--- src/rtl/i2c_slave_byte_ctrl.sv ---
`timescale 1ns/1ps
// I2C target byte controller: filters SCL/SDA, detects START/STOP, matches a
// 7-bit address and moves bytes through a valid/request handshake.
module i2c_slave_byte_ctrl #(
    parameter int FILTER_LEN = 3,
    parameter bit STRETCH_EN = 1'b1
) (
    input  logic       clk,
    input  logic       rst,
    input  logic       ena,
    input  logic [6:0] slave_addr,
    input  logic       scl_i,
    output logic       scl_oen,
    input  logic       sda_i,
    output logic       sda_oen,
    input  logic       rx_ack_en,
    output logic [7:0] rx_data,
    output logic       rx_valid,
    input  logic [7:0] tx_data,
    input  logic       tx_valid,
    output logic       tx_req,
    output logic       addr_hit,
    output logic       rw,
    output logic       start_det,
    output logic       stop_det,
    output logic       busy,
    output logic       tx_nack
);
    typedef enum logic [3:0] {
        IDLE, ADDR, ADDR_ACK, RX, RX_ACK, TX_WAIT, TX, TX_ACK, IGNORE
    } state_t;

    logic [1:0] pad_in, filt, filt_dly;
    assign pad_in = {sda_i, scl_i};

    // Index 0 is SCL, index 1 is SDA; both paths have identical latency.
    generate
        for (genvar gi = 0; gi < 2; gi++) begin : g_filt
            logic       sync1_q, sync2_q, filt_q, dly_q;
            logic [2:0] cnt_q;
            always_ff @(posedge clk) begin
                if (rst) begin
                    sync1_q <= 1'b1;
                    sync2_q <= 1'b1;
                    filt_q  <= 1'b1;
                    dly_q   <= 1'b1;
                    cnt_q   <= '0;
                end else begin
                    sync1_q <= pad_in[gi];
                    sync2_q <= sync1_q;
                    dly_q   <= filt_q;
                    if (sync2_q == filt_q) begin
                        cnt_q <= '0;
                    end else if (cnt_q == 3'(FILTER_LEN - 1)) begin
                        filt_q <= sync2_q;
                        cnt_q  <= '0;
                    end else begin
                        cnt_q <= cnt_q + 3'd1;
                    end
                end
            end
            assign filt[gi]     = filt_q;
            assign filt_dly[gi] = dly_q;
        end
    endgenerate

    logic scl_f, sda_f, scl_rise, scl_fall, start_cond, stop_cond;
    assign scl_f      = filt[0];
    assign sda_f      = filt[1];
    assign scl_rise   = filt[0] & ~filt_dly[0];
    assign scl_fall   = ~filt[0] & filt_dly[0];
    assign start_cond = scl_f & ~sda_f & filt_dly[1];
    assign stop_cond  = scl_f & sda_f & ~filt_dly[1];

    state_t     state_q, state_d;
    logic [2:0] bit_cnt_q, bit_cnt_d;
    logic [7:0] sh_q, sh_d, rx_data_q, rx_data_d, buf_q, buf_d;
    logic       ack_ph_q, ack_ph_d, rx_pend_q, rx_pend_d, rx_valid_q;
    logic       rw_q, rw_d, busy_q, busy_d, sda_oen_q, sda_oen_d, scl_oen_q, scl_oen_d;
    logic       buf_full_q, buf_full_d, tx_req_q, tx_req_d, addr_hit_q, addr_hit_d;
    logic       start_det_q, start_det_d, stop_det_q, stop_det_d, tx_nack_q, tx_nack_d;
    logic       launch, tx_accept;

    assign tx_accept = tx_valid && (state_q inside {TX_WAIT, TX, TX_ACK});

    always_comb begin
        state_d     = state_q;
        bit_cnt_d   = bit_cnt_q;
        sh_d        = sh_q;
        ack_ph_d    = ack_ph_q;
        rx_data_d   = rx_data_q;
        rx_pend_d   = 1'b0;
        rw_d        = rw_q;
        busy_d      = busy_q;
        sda_oen_d   = sda_oen_q;
        scl_oen_d   = scl_oen_q;
        buf_d       = buf_q;
        buf_full_d  = buf_full_q;
        tx_req_d    = 1'b0;
        addr_hit_d  = 1'b0;
        start_det_d = 1'b0;
        stop_det_d  = 1'b0;
        tx_nack_d   = 1'b0;
        launch      = 1'b0;

        if (stop_cond) begin
            busy_d     = 1'b0;
            stop_det_d = 1'b1;
        end else if (start_cond) begin
            busy_d      = 1'b1;
            start_det_d = 1'b1;
        end
        if (tx_accept) begin
            buf_d      = tx_data;
            buf_full_d = 1'b1;
        end

        if (!ena || stop_cond) begin
            state_d    = IDLE;
            sda_oen_d  = 1'b1;
            scl_oen_d  = 1'b1;
            buf_full_d = 1'b0;
        end else if (start_cond) begin
            state_d    = ADDR;
            bit_cnt_d  = '0;
            sda_oen_d  = 1'b1;
            scl_oen_d  = 1'b1;
            buf_full_d = 1'b0;
        end else begin
            case (state_q)
                ADDR: if (scl_rise) begin
                    sh_d      = {sh_q[6:0], sda_f};
                    bit_cnt_d = bit_cnt_q + 3'd1;
                    if (bit_cnt_q == 3'd7) begin
                        if (sh_q[6:0] == slave_addr) begin
                            rw_d       = sda_f;
                            addr_hit_d = 1'b1;
                            tx_req_d   = sda_f;
                            ack_ph_d   = 1'b0;
                            state_d    = ADDR_ACK;
                        end else begin
                            state_d = IGNORE;
                        end
                    end
                end
                ADDR_ACK, RX_ACK: if (scl_fall) begin
                    if (!ack_ph_q) begin
                        ack_ph_d  = 1'b1;
                        sda_oen_d = (state_q == ADDR_ACK) ? 1'b0 : ~rx_ack_en;
                    end else begin
                        sda_oen_d = 1'b1;
                        bit_cnt_d = '0;
                        if (state_q == ADDR_ACK && rw_q) launch = 1'b1;
                        else                             state_d = RX;
                    end
                end
                RX: if (scl_rise) begin
                    sh_d      = {sh_q[6:0], sda_f};
                    bit_cnt_d = bit_cnt_q + 3'd1;
                    if (bit_cnt_q == 3'd7) begin
                        rx_data_d = {sh_q[6:0], sda_f};
                        rx_pend_d = 1'b1;
                        ack_ph_d  = 1'b0;
                        state_d   = RX_ACK;
                    end
                end
                // A stretched wait ends as soon as a byte is buffered.
                TX_WAIT: if (scl_fall || (!scl_oen_q && buf_full_q)) launch = 1'b1;
                TX: begin
                    if (!scl_oen_q) scl_oen_d = 1'b1;
                    if (scl_fall) begin
                        bit_cnt_d = bit_cnt_q + 3'd1;
                        if (bit_cnt_q == 3'd7) begin
                            sda_oen_d = 1'b1;
                            state_d   = TX_ACK;
                        end else begin
                            sh_d      = {sh_q[6:0], 1'b0};
                            sda_oen_d = sh_q[6];
                        end
                    end
                end
                TX_ACK: if (scl_rise) begin
                    if (!sda_f) begin
                        tx_req_d = 1'b1;
                        state_d  = TX_WAIT;
                    end else begin
                        tx_nack_d = 1'b1;
                        state_d   = IGNORE;
                    end
                end
                default: ;
            endcase

            // Start of a transmitted byte: use the buffer, stretch, or underrun.
            if (launch) begin
                bit_cnt_d = '0;
                if (buf_full_q) begin
                    sh_d       = buf_q;
                    sda_oen_d  = buf_q[7];
                    buf_full_d = tx_accept;
                    state_d    = TX;
                end else if (STRETCH_EN) begin
                    scl_oen_d = 1'b0;
                    state_d   = TX_WAIT;
                end else begin
                    sh_d      = 8'hFF;
                    sda_oen_d = 1'b1;
                    state_d   = TX;
                end
            end
        end
    end

    always_ff @(posedge clk) begin
        if (rst) begin
            state_q     <= IDLE;
            bit_cnt_q   <= '0;
            sh_q        <= '0;
            ack_ph_q    <= 1'b0;
            rx_data_q   <= '0;
            rx_pend_q   <= 1'b0;
            rx_valid_q  <= 1'b0;
            rw_q        <= 1'b0;
            busy_q      <= 1'b0;
            sda_oen_q   <= 1'b1;
            scl_oen_q   <= 1'b1;
            buf_q       <= '0;
            buf_full_q  <= 1'b0;
            tx_req_q    <= 1'b0;
            addr_hit_q  <= 1'b0;
            start_det_q <= 1'b0;
            stop_det_q  <= 1'b0;
            tx_nack_q   <= 1'b0;
        end else begin
            state_q     <= state_d;
            bit_cnt_q   <= bit_cnt_d;
            sh_q        <= sh_d;
            ack_ph_q    <= ack_ph_d;
            rx_data_q   <= rx_data_d;
            rx_pend_q   <= rx_pend_d;
            rx_valid_q  <= rx_pend_q;
            rw_q        <= rw_d;
            busy_q      <= busy_d;
            sda_oen_q   <= sda_oen_d;
            scl_oen_q   <= scl_oen_d;
            buf_q       <= buf_d;
            buf_full_q  <= buf_full_d;
            tx_req_q    <= tx_req_d;
            addr_hit_q  <= addr_hit_d;
            start_det_q <= start_det_d;
            stop_det_q  <= stop_det_d;
            tx_nack_q   <= tx_nack_d;
        end
    end

    assign scl_oen   = scl_oen_q;
    assign sda_oen   = sda_oen_q;
    assign rx_data   = rx_data_q;
    assign rx_valid  = rx_valid_q;
    assign tx_req    = tx_req_q;
    assign addr_hit  = addr_hit_q;
    assign rw        = rw_q;
    assign start_det = start_det_q;
    assign stop_det  = stop_det_q;
    assign busy      = busy_q;
    assign tx_nack   = tx_nack_q;
endmodule

--- config.mk ---
export PLATFORM = asap7
export DESIGN_NAME = i2c_slave_byte_ctrl
export DESIGN_NICKNAME = d
export VERILOG_FILES = /design/src/rtl/i2c_slave_byte_ctrl.sv
export SDC_FILE = /design/constraint.sdc
export NUM_CORES = 1
export LEC_CHECK = 0
export BUFFER_PORTS_ARGS = -buffer_cell BUFx2_ASAP7_75t_R
export CORE_MARGIN = 1.2
export CORE_UTILIZATION = 35
export CORNER = BC
export CTS_CLUSTER_DIAMETER = 30
export DETAILED_ROUTE_END_ITERATION = 6
export SLEW_MARGIN = 20
export SYNTH_ARGS = -nofsm -noshare
export SYNTH_HDL_FRONTEND = slang
export SYNTH_SLANG_ARGS = --single-unit
--- constraint.sdc ---
# times in ps, capacitances in fF
create_clock -name clk -period 520 [get_ports clk]
set_input_delay 156 -clock clk [delete_from_list [all_inputs] [get_ports clk]]
set_output_delay 156 -clock clk [all_outputs]
set_load 0.5 [all_outputs]
==> results of run 1 <==
## per-layer routing
layer  vias up  GRT usage, %
M6           0             0
M7           -             0
M5           0          1.92
M4          33          2.36
M3         185          10.2
M2        1661          14.4
M1        1269             -
## power by group
part / leakage [nW] / internal (mW) / total [mW] / switching, mW
clock network: 1.45 / 0.0774 / 0.143 / 0.0652
registers: 9.03 / 0.166 / 0.167 / 0.00104
logic: 22.2 / 0.00889 / 0.0164 / 0.00750
## worst paths after layout
path	slack, ps	end	cells past startpoint
worst min register to register	31	g_filt[0].sync2_q	1
worst max-delay path	246	tx_req	7
worst min-delay path	31	g_filt[0].sync2_q	1
worst max register to register	269	state_q[0]	6
## synthesized netlist by cell type, types with 3 or more instances
library cell	n
OA211x2	28
AND2x2	23
AND4x1	9
AND3x1	19
AOI21x1	7
NOR2x1	8
OR3x1	17
NAND2x1	36
OAI21x1	8
BUFx6f	3
DFFHQNx1	57
AO221x1	8
OA21x2	12
INVx2	5
AO32x1	3
OR4x1	4
INVx1	37
BUFx2	7
AO21x1	14
OR2x2	4
XOR2x2	10
## cell type report
class / instances / area share [%]
Clock buffer: 13 / 3.17
Clock inverter: 3 / 0.499
Timing Repair Buffer: 40 / 5.90
Tap cell: 80 / 4.70
Multi-Input combinational cell: 227 / 48.2
Inverter: 43 / 4.02
Sequential cell: 57 / 33.5
## placed cells by master, fill, tap and decap left out, types with 3 or more instances in the layout
cell	netlist	routed
AOI21x1	7	7
AND2x2	23	23
AO221x1	8	8
NAND2x1	36	36
AO21x1	14	14
XOR2x2	10	10
OAI21x1	8	8
DFFHQNx1	57	57
AND3x1	19	19
NOR2x1	8	8
AND4x1	9	9
OR4x1	4	4
BUFx2	7	40
INVx1	37	37
INVx2	5	5
BUFx4	0	9
OA21x2	12	12
OR2x2	4	4
OA211x2	28	28
AO32x1	3	3
OR3x1	17	17
## cells by family (layout without fill, tap and decap cells)
| kind of cell | after synthesis | count (layout) | synth area share, % |
|---|---|---|---|
| AO/OA/AOI/OAI | 89 | 89 | 24.0 |
| buffers and inverters | 57 | 99 | 7.64 |
| XOR/XNOR | 11 | 11 | 4.02 |
| flip-flops | 57 | 57 | 37.8 |
| AND/OR/NAND/NOR | 127 | 127 | 26.5 |
## state kept, by name, indices dropped and copies added, names as in the netlist, 3 cells and up
name          cells
bit_cnt_q         3
sh_q              7
rx_data           8
state_q           4
buf_q             8
g_filt.cnt_q      6
## per-stage QoR
step	utilization, %	power [mW]	hold WS (ps)	instances
finish	41.3	0.326	30.8	463
global route	41.3	0.334	31.5	463
CTS	41.3	0.329	30.9	463
detailed placement	39.8	0.190	30.7	447
global placement	39.8	0.190	30.5	447
floorplan	-	0.185	30.4	341
## worst max-delay path: cells and delay by family
kind / cells / cell delay (ps)
compound gates: 1 / 19
xor+xnor: 1 / 23
simple gates: 4 / 100
buf+inv: 1 / 12
==> impl_metrics.py, run 1 <==
metrics = {
    "run_status": {
        "status": "completed",
    },
    "route": {
        "wl_microns": 864,
        "post_drt_wl_per_cell_microns": 1.87,
        "drcViolationCount": 0,
        "firstDrtPassIters": 4,
        "drt_iter0_drc": 106,
        "via_count": 3148,
        "vias_per_cell": 6.80,
        "final_antenna_net_count": 0,
        "wirelength_m2_microns": 369,
        "wl_m4_microns": 81,
        "wl_m3_microns": 376,
        "highest-signal-layer": "M5",
    },
    "floorplan": {
        "ios": 40,
        "die_area_sq_um": 185,
        "rows": 40,
        "die_h_microns": 13.6,
        "die_w_microns": 13.6,
        "start_util_pct": 36.6,
        "core_area_sq_um": 120,
    },
    "synthesis": {
        "synthCells": 341,
        "syn-num-nets": 363,
        "synth_top_area_cell": "DFFHQNx1",
        "ys_seq_elements": 57,
        "synthTopCellsByArea": "DFFHQNx1 38%, OA211x2 7.4%, NAND2x1 7.2%, AND2x2 4.6%, AND3x1 3.8%",
        "yosysTopAreaCellShare_pct": 37.8,
        "async_flop_share_pct": 0,
        "synthFlopType": "DFFHQNx1",
        "yosysWarningCount": 1,
        "synth_area_sq_um": 43.9,
        "synth.distinct_cells": 37,
        "syn_avg_cell_area_sq_um": 0.129,
        "ys_seq_area_share_pct": 37.8,
    },
    "worst_setup_path": {
        "crit_start": "slave_addr[0]",
        "crit_fanout": 4,
        "cp_slowest_cell": "AND4x1",
        "worstPathRequired_ps": 557,
        "cp_cell_sequence": "BUFx2, XOR2x2, AND4x1, AND4x1, AND3x1, AND3x1, OA211x2",
        "crit_type": "in -> reg",
        "slowest_delay_ps": 31,
        "cp-start-kind": "primary input",
        "r2r-start": "state_q[0]",
        "crit_path_end_kind": "register",
        "worstPathArrival_ps": 311,
    },
    "cts": {
        "clk_path_buf_depth": 2,
        "clock_latency_ps": 46,
        "cts_setup_buffers": 0,
        "cts_tree": "done",
        "post_cts_resized": 0,
        "holdBufCountCts": 0,
        "cts.clk_slew.worst_paths_ps": 15,
        "cts.sinks": 57,
        "cts_max_level": 3,
        "cts_buffers": 9,
        "cts_root_buf": "BUFx4",
    },
    "place": {
        "place_area_sq_um": 47.8,
        "io_buffer_count": 39,
        "dpl.hpwl_microns": 633,
        "dp_slack_ps": 194,
        "gp_congestion": 0.583,
    },
    "sta": {
        "worst_pin_slew_ps": 112,
        "min_period_ps": 274,
        "clock.fmax_mhz": 3650,
        "rsz0062_at_grt": "false",
        "period_share_pct": 52.7,
        "setup_tns_ps": 0,
        "max-slew-margin-rel_pct": 64.9,
        "final_hold_viol_count": 0,
        "finalSetupViolCount": 0,
        "final_max_slew_viol_count": 0,
        "setup_slack_ps": 246,
        "fin_skew_ps": 2.71,
    },
    "global_route": {
        "grt_use_total_pct": 5.85,
        "grt_pass1_wl_microns": 1370,
        "grt_overflow": 0,
        "grt_pass1_vias": 2868,
        "grt_max_degree": 34,
    },
    "run": {
        "drv_cap": 0,
    },
    "hold_path": {
        "hold_path_class": "reg -> reg",
        "hold_start": "g_filt[0].sync1_q",
    },
    "finish": {
        "area_growth_pct": 13.0,
        "multiInputGateArea_sq_um": 23.9,
        "antenna_cells": 0,
        "fill_cells": 588,
        "seqCellArea_sq_um": 16.6,
        "stdcell_area_sq_um": 49.6,
        "nNetsFinal": 400,
        "drive_above_1_share_pct": 38.1,
    },
    "pwr": {
        "vdd_drop_max_v": 0.00359,
        "leakage_nw": 32.7,
        "p_per_area_nw_per_um2": 6570,
    },
}
Note: power is estimated with default switching activity, not from simulation.
==> inputs of run 2 (changes only) <==
Clock period 520 ps to 250 ps, I/O delays scaled along.
==> impl_metrics.py, run 2 (synthesis gave the netlist of run 1 again) <==
metrics = {
    "sta": {
        "final_max_slew_viol_count": 0,
        "rsz0062_at_grt": "false",
        "setup_tns_ps": 0,
        "fin_skew_ps": 2.72,
        "final_hold_viol_count": 0,
        "hold_slack_ps": 31.0,
        "clock.fmax_mhz": 4370,
        "max-slew-margin-rel_pct": 66.1,
        "setup_slack_ps": 21.0,
        "min_period_ps": 229,
        "period_share_pct": 91.6,
        "worst_pin_slew_ps": 108,
        "finalSetupViolCount": 0,
    },
    "worst_setup_path": {
        "crit_fanout": 9,
        "worstPathArrival_ps": 267,
        "cp-start-kind": "register",
        "crit_path_end_kind": "register",
        "crit_type": "reg -> reg",
        "cp_cell_sequence": "INVx2, OR5x1, NAND2x1, AO221x2, AND3x1, AO32x2",
        "cp.buffers_inverters": 1,
        "crit_family": "simple AND/OR/NAND/NOR gates",
        "cp_slowest_cell": "DFFHQNx1",
        "worstPathRequired_ps": 288,
        "slowest_delay_ps": 66,
    },
    "route": {
        "drt_iter0_drc": 91,
        "wl_m4_microns": 76,
        "wl_microns": 864,
        "post_drt_wl_per_cell_microns": 1.82,
        "firstDrtPassIters": 4,
        "final_antenna_net_count": 0,
        "via_count": 3173,
        "wirelength_m2_microns": 376,
        "wl_m3_microns": 376,
        "vias_per_cell": 6.69,
        "drcViolationCount": 0,
    },
    "cts": {
        "cts_buffers": 9,
        "cts.clk_slew.worst_paths_ps": 16,
        "cts_tree": "done",
        "post_cts_resized": 0,
        "cts_root_buf": "BUFx4",
        "cts.sinks": 57,
        "clk_path_buf_depth": 2,
        "clock_latency_ps": 46,
        "holdBufCountCts": 0,
        "cts_max_level": 3,
        "cts_setup_buffers": 0,
    },
    "pwr": {
        "leakage_nw": 34.3,
        "vdd_drop_max_v": 0.00768,
        "p_per_area_nw_per_um2": 13800,
    },
    "floorplan": {
        "die_area_sq_um": 185,
        "die_h_microns": 13.6,
        "start_util_pct": 36.6,
        "rows": 40,
        "core_area_sq_um": 120,
        "ios": 40,
        "die_w_microns": 13.6,
    },
    "finish": {
        "fill_cells": 606,
        "area_growth_pct": 15.8,
        "final_common_cell": "DFFHQNx1",
        "postLayoutCoreUtil_pct": 42.3,
        "drive_above_1_share_pct": 39.8,
        "antenna_cells": 0,
        "final_cell_mix": "57 x DFFHQNx1, 40 x BUFx2, 37 x INVx1, 36 x NAND2x1, 28 x OA211x2",
        "nNetsFinal": 411,
    },
    "place": {
        "gp_congestion": 0.572,
        "dpl.hpwl_microns": 638,
        "dp_slack_ps": 11.2,
        "io_buffer_count": 39,
    },
    "run": {
        "drv_cap": 0,
    },
    "global_route": {
        "grt_max_degree": 34,
        "grt_overflow": 0,
        "grt_pass1_wl_microns": 1390,
        "grt_pass1_vias": 2951,
        "grt_use_total_pct": 5.88,
    },
    "hold_path": {
        "hold_path_class": "reg -> reg",
    },
    "run_status": {
        "status": "completed",
    },
}
run 2: path summary, 6_finish.rpt:
check | start | end | slack [ps] | depth (start not counted)
setup / recovery | state_q[2] | bit_cnt_q[1] | 21 | 6
hold / removal | g_filt[1].sync1_q | g_filt[1].sync2_q | 31 | 1
setup reg to reg | state_q[2] | bit_cnt_q[1] | 21 | 6
hold reg to reg | g_filt[1].sync1_q | g_filt[1].sync2_q | 31 | 1
run 2: final cells by class:
cell class | count | area [sq um] | share of cell area [%]
clock buffers | 13 | 1.78 | 3.50
clock inverters | 3 | 0.219 | 0.430
inverters | 43 | 2.00 | 3.93
multi-input cells | 227 | 23.9 | 47.1
flip-flops and latches | 57 | 16.6 | 32.7
well taps | 80 | 2.33 | 4.59
repair buffers | 51 | 3.95 | 7.77
run 2: power breakdown:
group          total (mW)  internal [mW]  switching (mW)
sequential          0.348          0.346         0.00215
clock               0.321          0.186           0.135
combinational      0.0346         0.0189          0.0156
run 2: through the flow:
stage / instance area [sq um] / std cells / power, mW
floorplan: 43.9 / 341 / 0.384
global placement: 48.8 / 458 / 0.395
detailed placement: 48.8 / 458 / 0.395
CTS: 50.8 / 474 / 0.708
global route: 50.8 / 474 / 0.721
finish: 50.8 / 474 / 0.704
run 2: worst register-to-register path, stage delays in order (launching register included):
cell	delay, ps
DFFHQNx1	66
INVx2	16
OR5x1	43
NAND2x1	23
AO221x2	35
AND3x1	19
AO32x2	20
run 2: per-layer routing:
| metal | vias to the layer above | part of all wire [%] | global-route usage (%) |
|---|---|---|---|
| M1 | 1291 | - | - |
| M2 | 1695 | 44 | 14.3 |
| M3 | 155 | 44 | 10.3 |
| M4 | 32 | 8.8 | 2.73 |
| M5 | 0 | 3.9 | 1.67 |
| M6 | 0 | 0 | 0 |
| M7 | - | 0 | 0 |
==> inputs of run 3 (changes only) <==
Settings changed: CORE_UTILIZATION 35 to 53, PLACE_DENSITY from default to 0.78.
==> impl_metrics.py, run 3 (synthesis gave the netlist of run 1 again) <==
metrics = {
    "run_status": {
        "status": "completed",
    },
    "worst_setup_path": {
        "cp-start-kind": "register",
        "reg2reg_slack_ps": 24,
        "r2r-start": "state_q[2]",
        "worstPathArrival_ps": 264,
        "crit_type": "reg -> reg",
        "crit_path_end": "bit_cnt_q[2]",
        "reg2regPathDepth": 6,
        "cp_common_cell": "AO221x2",
        "crit_fanout": 8,
        "cp_slowest_cell": "DFFHQNx1",
        "worstPathRequired_ps": 288,
        "critical_path.reg2reg.endpoint": "bit_cnt_q[2]",
        "crit_path_end_kind": "register",
        "crit_start": "state_q[2]",
        "slowest_delay_ps": 65,
        "cp_cell_sequence": "INVx2, OR5x1, NAND2x1, AO221x2, AND4x1, AO221x2",
    },
    "cts": {
        "cts_root_buf": "BUFx2",
        "cts_setup_buffers": 0,
        "clk_path_buf_depth": 2,
        "cts_tree": "done",
        "cts_buffers": 9,
        "post_cts_resized": 0,
        "clock_latency_ps": 46,
        "cts_max_level": 3,
        "cts.clk_slew.worst_paths_ps": 24,
        "holdBufCountCts": 0,
        "cts.sinks": 57,
    },
    "route": {
        "via_count": 3222,
        "drcViolationCount": 0,
        "final_antenna_net_count": 0,
        "wl_microns": 815,
        "post_drt_wl_per_cell_microns": 1.77,
        "highest-signal-layer": "M5",
        "wirelength_m2_microns": 317,
        "firstDrtPassIters": 2,
        "wl_m4_microns": 86,
        "wl_m3_microns": 375,
        "drt_iter0_drc": 107,
        "vias_per_cell": 7.00,
    },
    "finish": {
        "final_common_cell": "DFFHQNx1",
        "nNetsFinal": 411,
        "area_growth_pct": 16.0,
        "final_cell_mix": "57 x DFFHQNx1, 48 x BUFx2, 37 x INVx1, 36 x NAND2x1, 28 x OA211x2",
        "antenna_cells": 0,
        "drive_above_1_share_pct": 39.8,
    },
    "place": {
        "dpl.hpwl_microns": 608,
        "io_buffer_count": 39,
        "gp_congestion": 0.587,
    },
    "pwr": {
        "power_mw": 0.777,
        "vdd_drop_max_v": 0.00539,
        "leakage_nw": 34.9,
        "p_per_area_nw_per_um2": 15300,
    },
    "floorplan": {
        "start_util_pct": 54.7,
        "die_w_microns": 11.5,
        "die_h_microns": 11.5,
        "ios": 40,
        "core_area_sq_um": 80.4,
        "rows": 33,
        "die_area_sq_um": 132,
    },
    "global_route": {
        "grt_use_total_pct": 7.63,
        "grt_pass1_vias": 2985,
        "grt_pass1_wl_microns": 1350,
        "grt_overflow": 0,
        "grt_max_degree": 34,
    },
    "sta": {
        "finalSetupViolCount": 0,
        "max-slew-margin-rel_pct": 66.0,
        "period_share_pct": 90.6,
        "fin_skew_ps": 3.90,
        "final_max_slew_viol_count": 0,
        "final_hold_viol_count": 0,
        "rsz0062_at_grt": "false",
        "clock.fmax_mhz": 4420,
        "min_period_ps": 226,
        "setup_tns_ps": 0,
        "worst_pin_slew_ps": 109,
    },
    "run": {
        "drv_cap": 0,
    },
    "hold_path": {
        "hold_path_class": "reg -> reg",
    },
}
run 3: per-stage QoR:
stage / utilization [%] / cells / cell area [sq um] / setup slack [ps] / hold slack, ps
3_3_place_gp: 60.3 / 444 / 48.4 / 12.9 / 30.5
4_1_cts: 63.4 / 460 / 50.9 / 26.3 / 31.9
2_1_floorplan: - / 341 / 43.9 / 26.1 / 30.4
3_5_place_dp: 60.3 / 444 / 48.4 / 11.2 / 31.3
5_1_grt: 63.4 / 460 / 50.9 / 18.4 / 33.0
6_report: 63.4 / 460 / 50.9 / 23.5 / 31.9
run 3: cell type report:
type	instances	area, sq um
clock buffer	14	2.32
clock inverter	2	0.190
fill	438	29.4
inverter	43	2.00
multi-input combinational	227	23.9
sequential	57	16.6
tap	66	1.92
timing repair buffer	51	3.95
run 3: critical path, delay by kind of cell, from the launching register on:
family / cells / cell delay, ps
compound gates: 2 / 50
flops: 1 / 65
simple gates: 3 / 86
buf+inv: 1 / 15
run 3: routing by layer:
metal / track usage [%] / vias up
M1: - / 1291
M2: 17.7 / 1693
M3: 14.3 / 197
M4: 2.17 / 41
M5: 3.19 / 0
M6: 0 / 0
M7: 0 / -
run 3: power by group:
group	switching, mW	internal (mW)
Clock	0.148	0.249
Combinational	0.0157	0.0189
Sequential	0.00217	0.344
run 3: worst min path at each step:
| stage | end | depth (start not counted) | slack [ps] | startpoint |
|---|---|---|---|---|
| final | g_filt[0].sync2_q | 1 | 32 | g_filt[0].sync1_q |
| after global routing | g_filt[0].sync2_q | 1 | 33 | g_filt[0].sync1_q |
| after CTS | g_filt[0].sync2_q | 1 | 32 | g_filt[0].sync1_q |
| after detailed placement | g_filt[1].sync2_q | 1 | 31 | g_filt[1].sync1_q |
| after global placement | g_filt[1].sync2_q | 1 | 31 | g_filt[1].sync1_q |
| after floorplan | g_filt[0].sync2_q | 1 | 30 | g_filt[0].sync1_q |
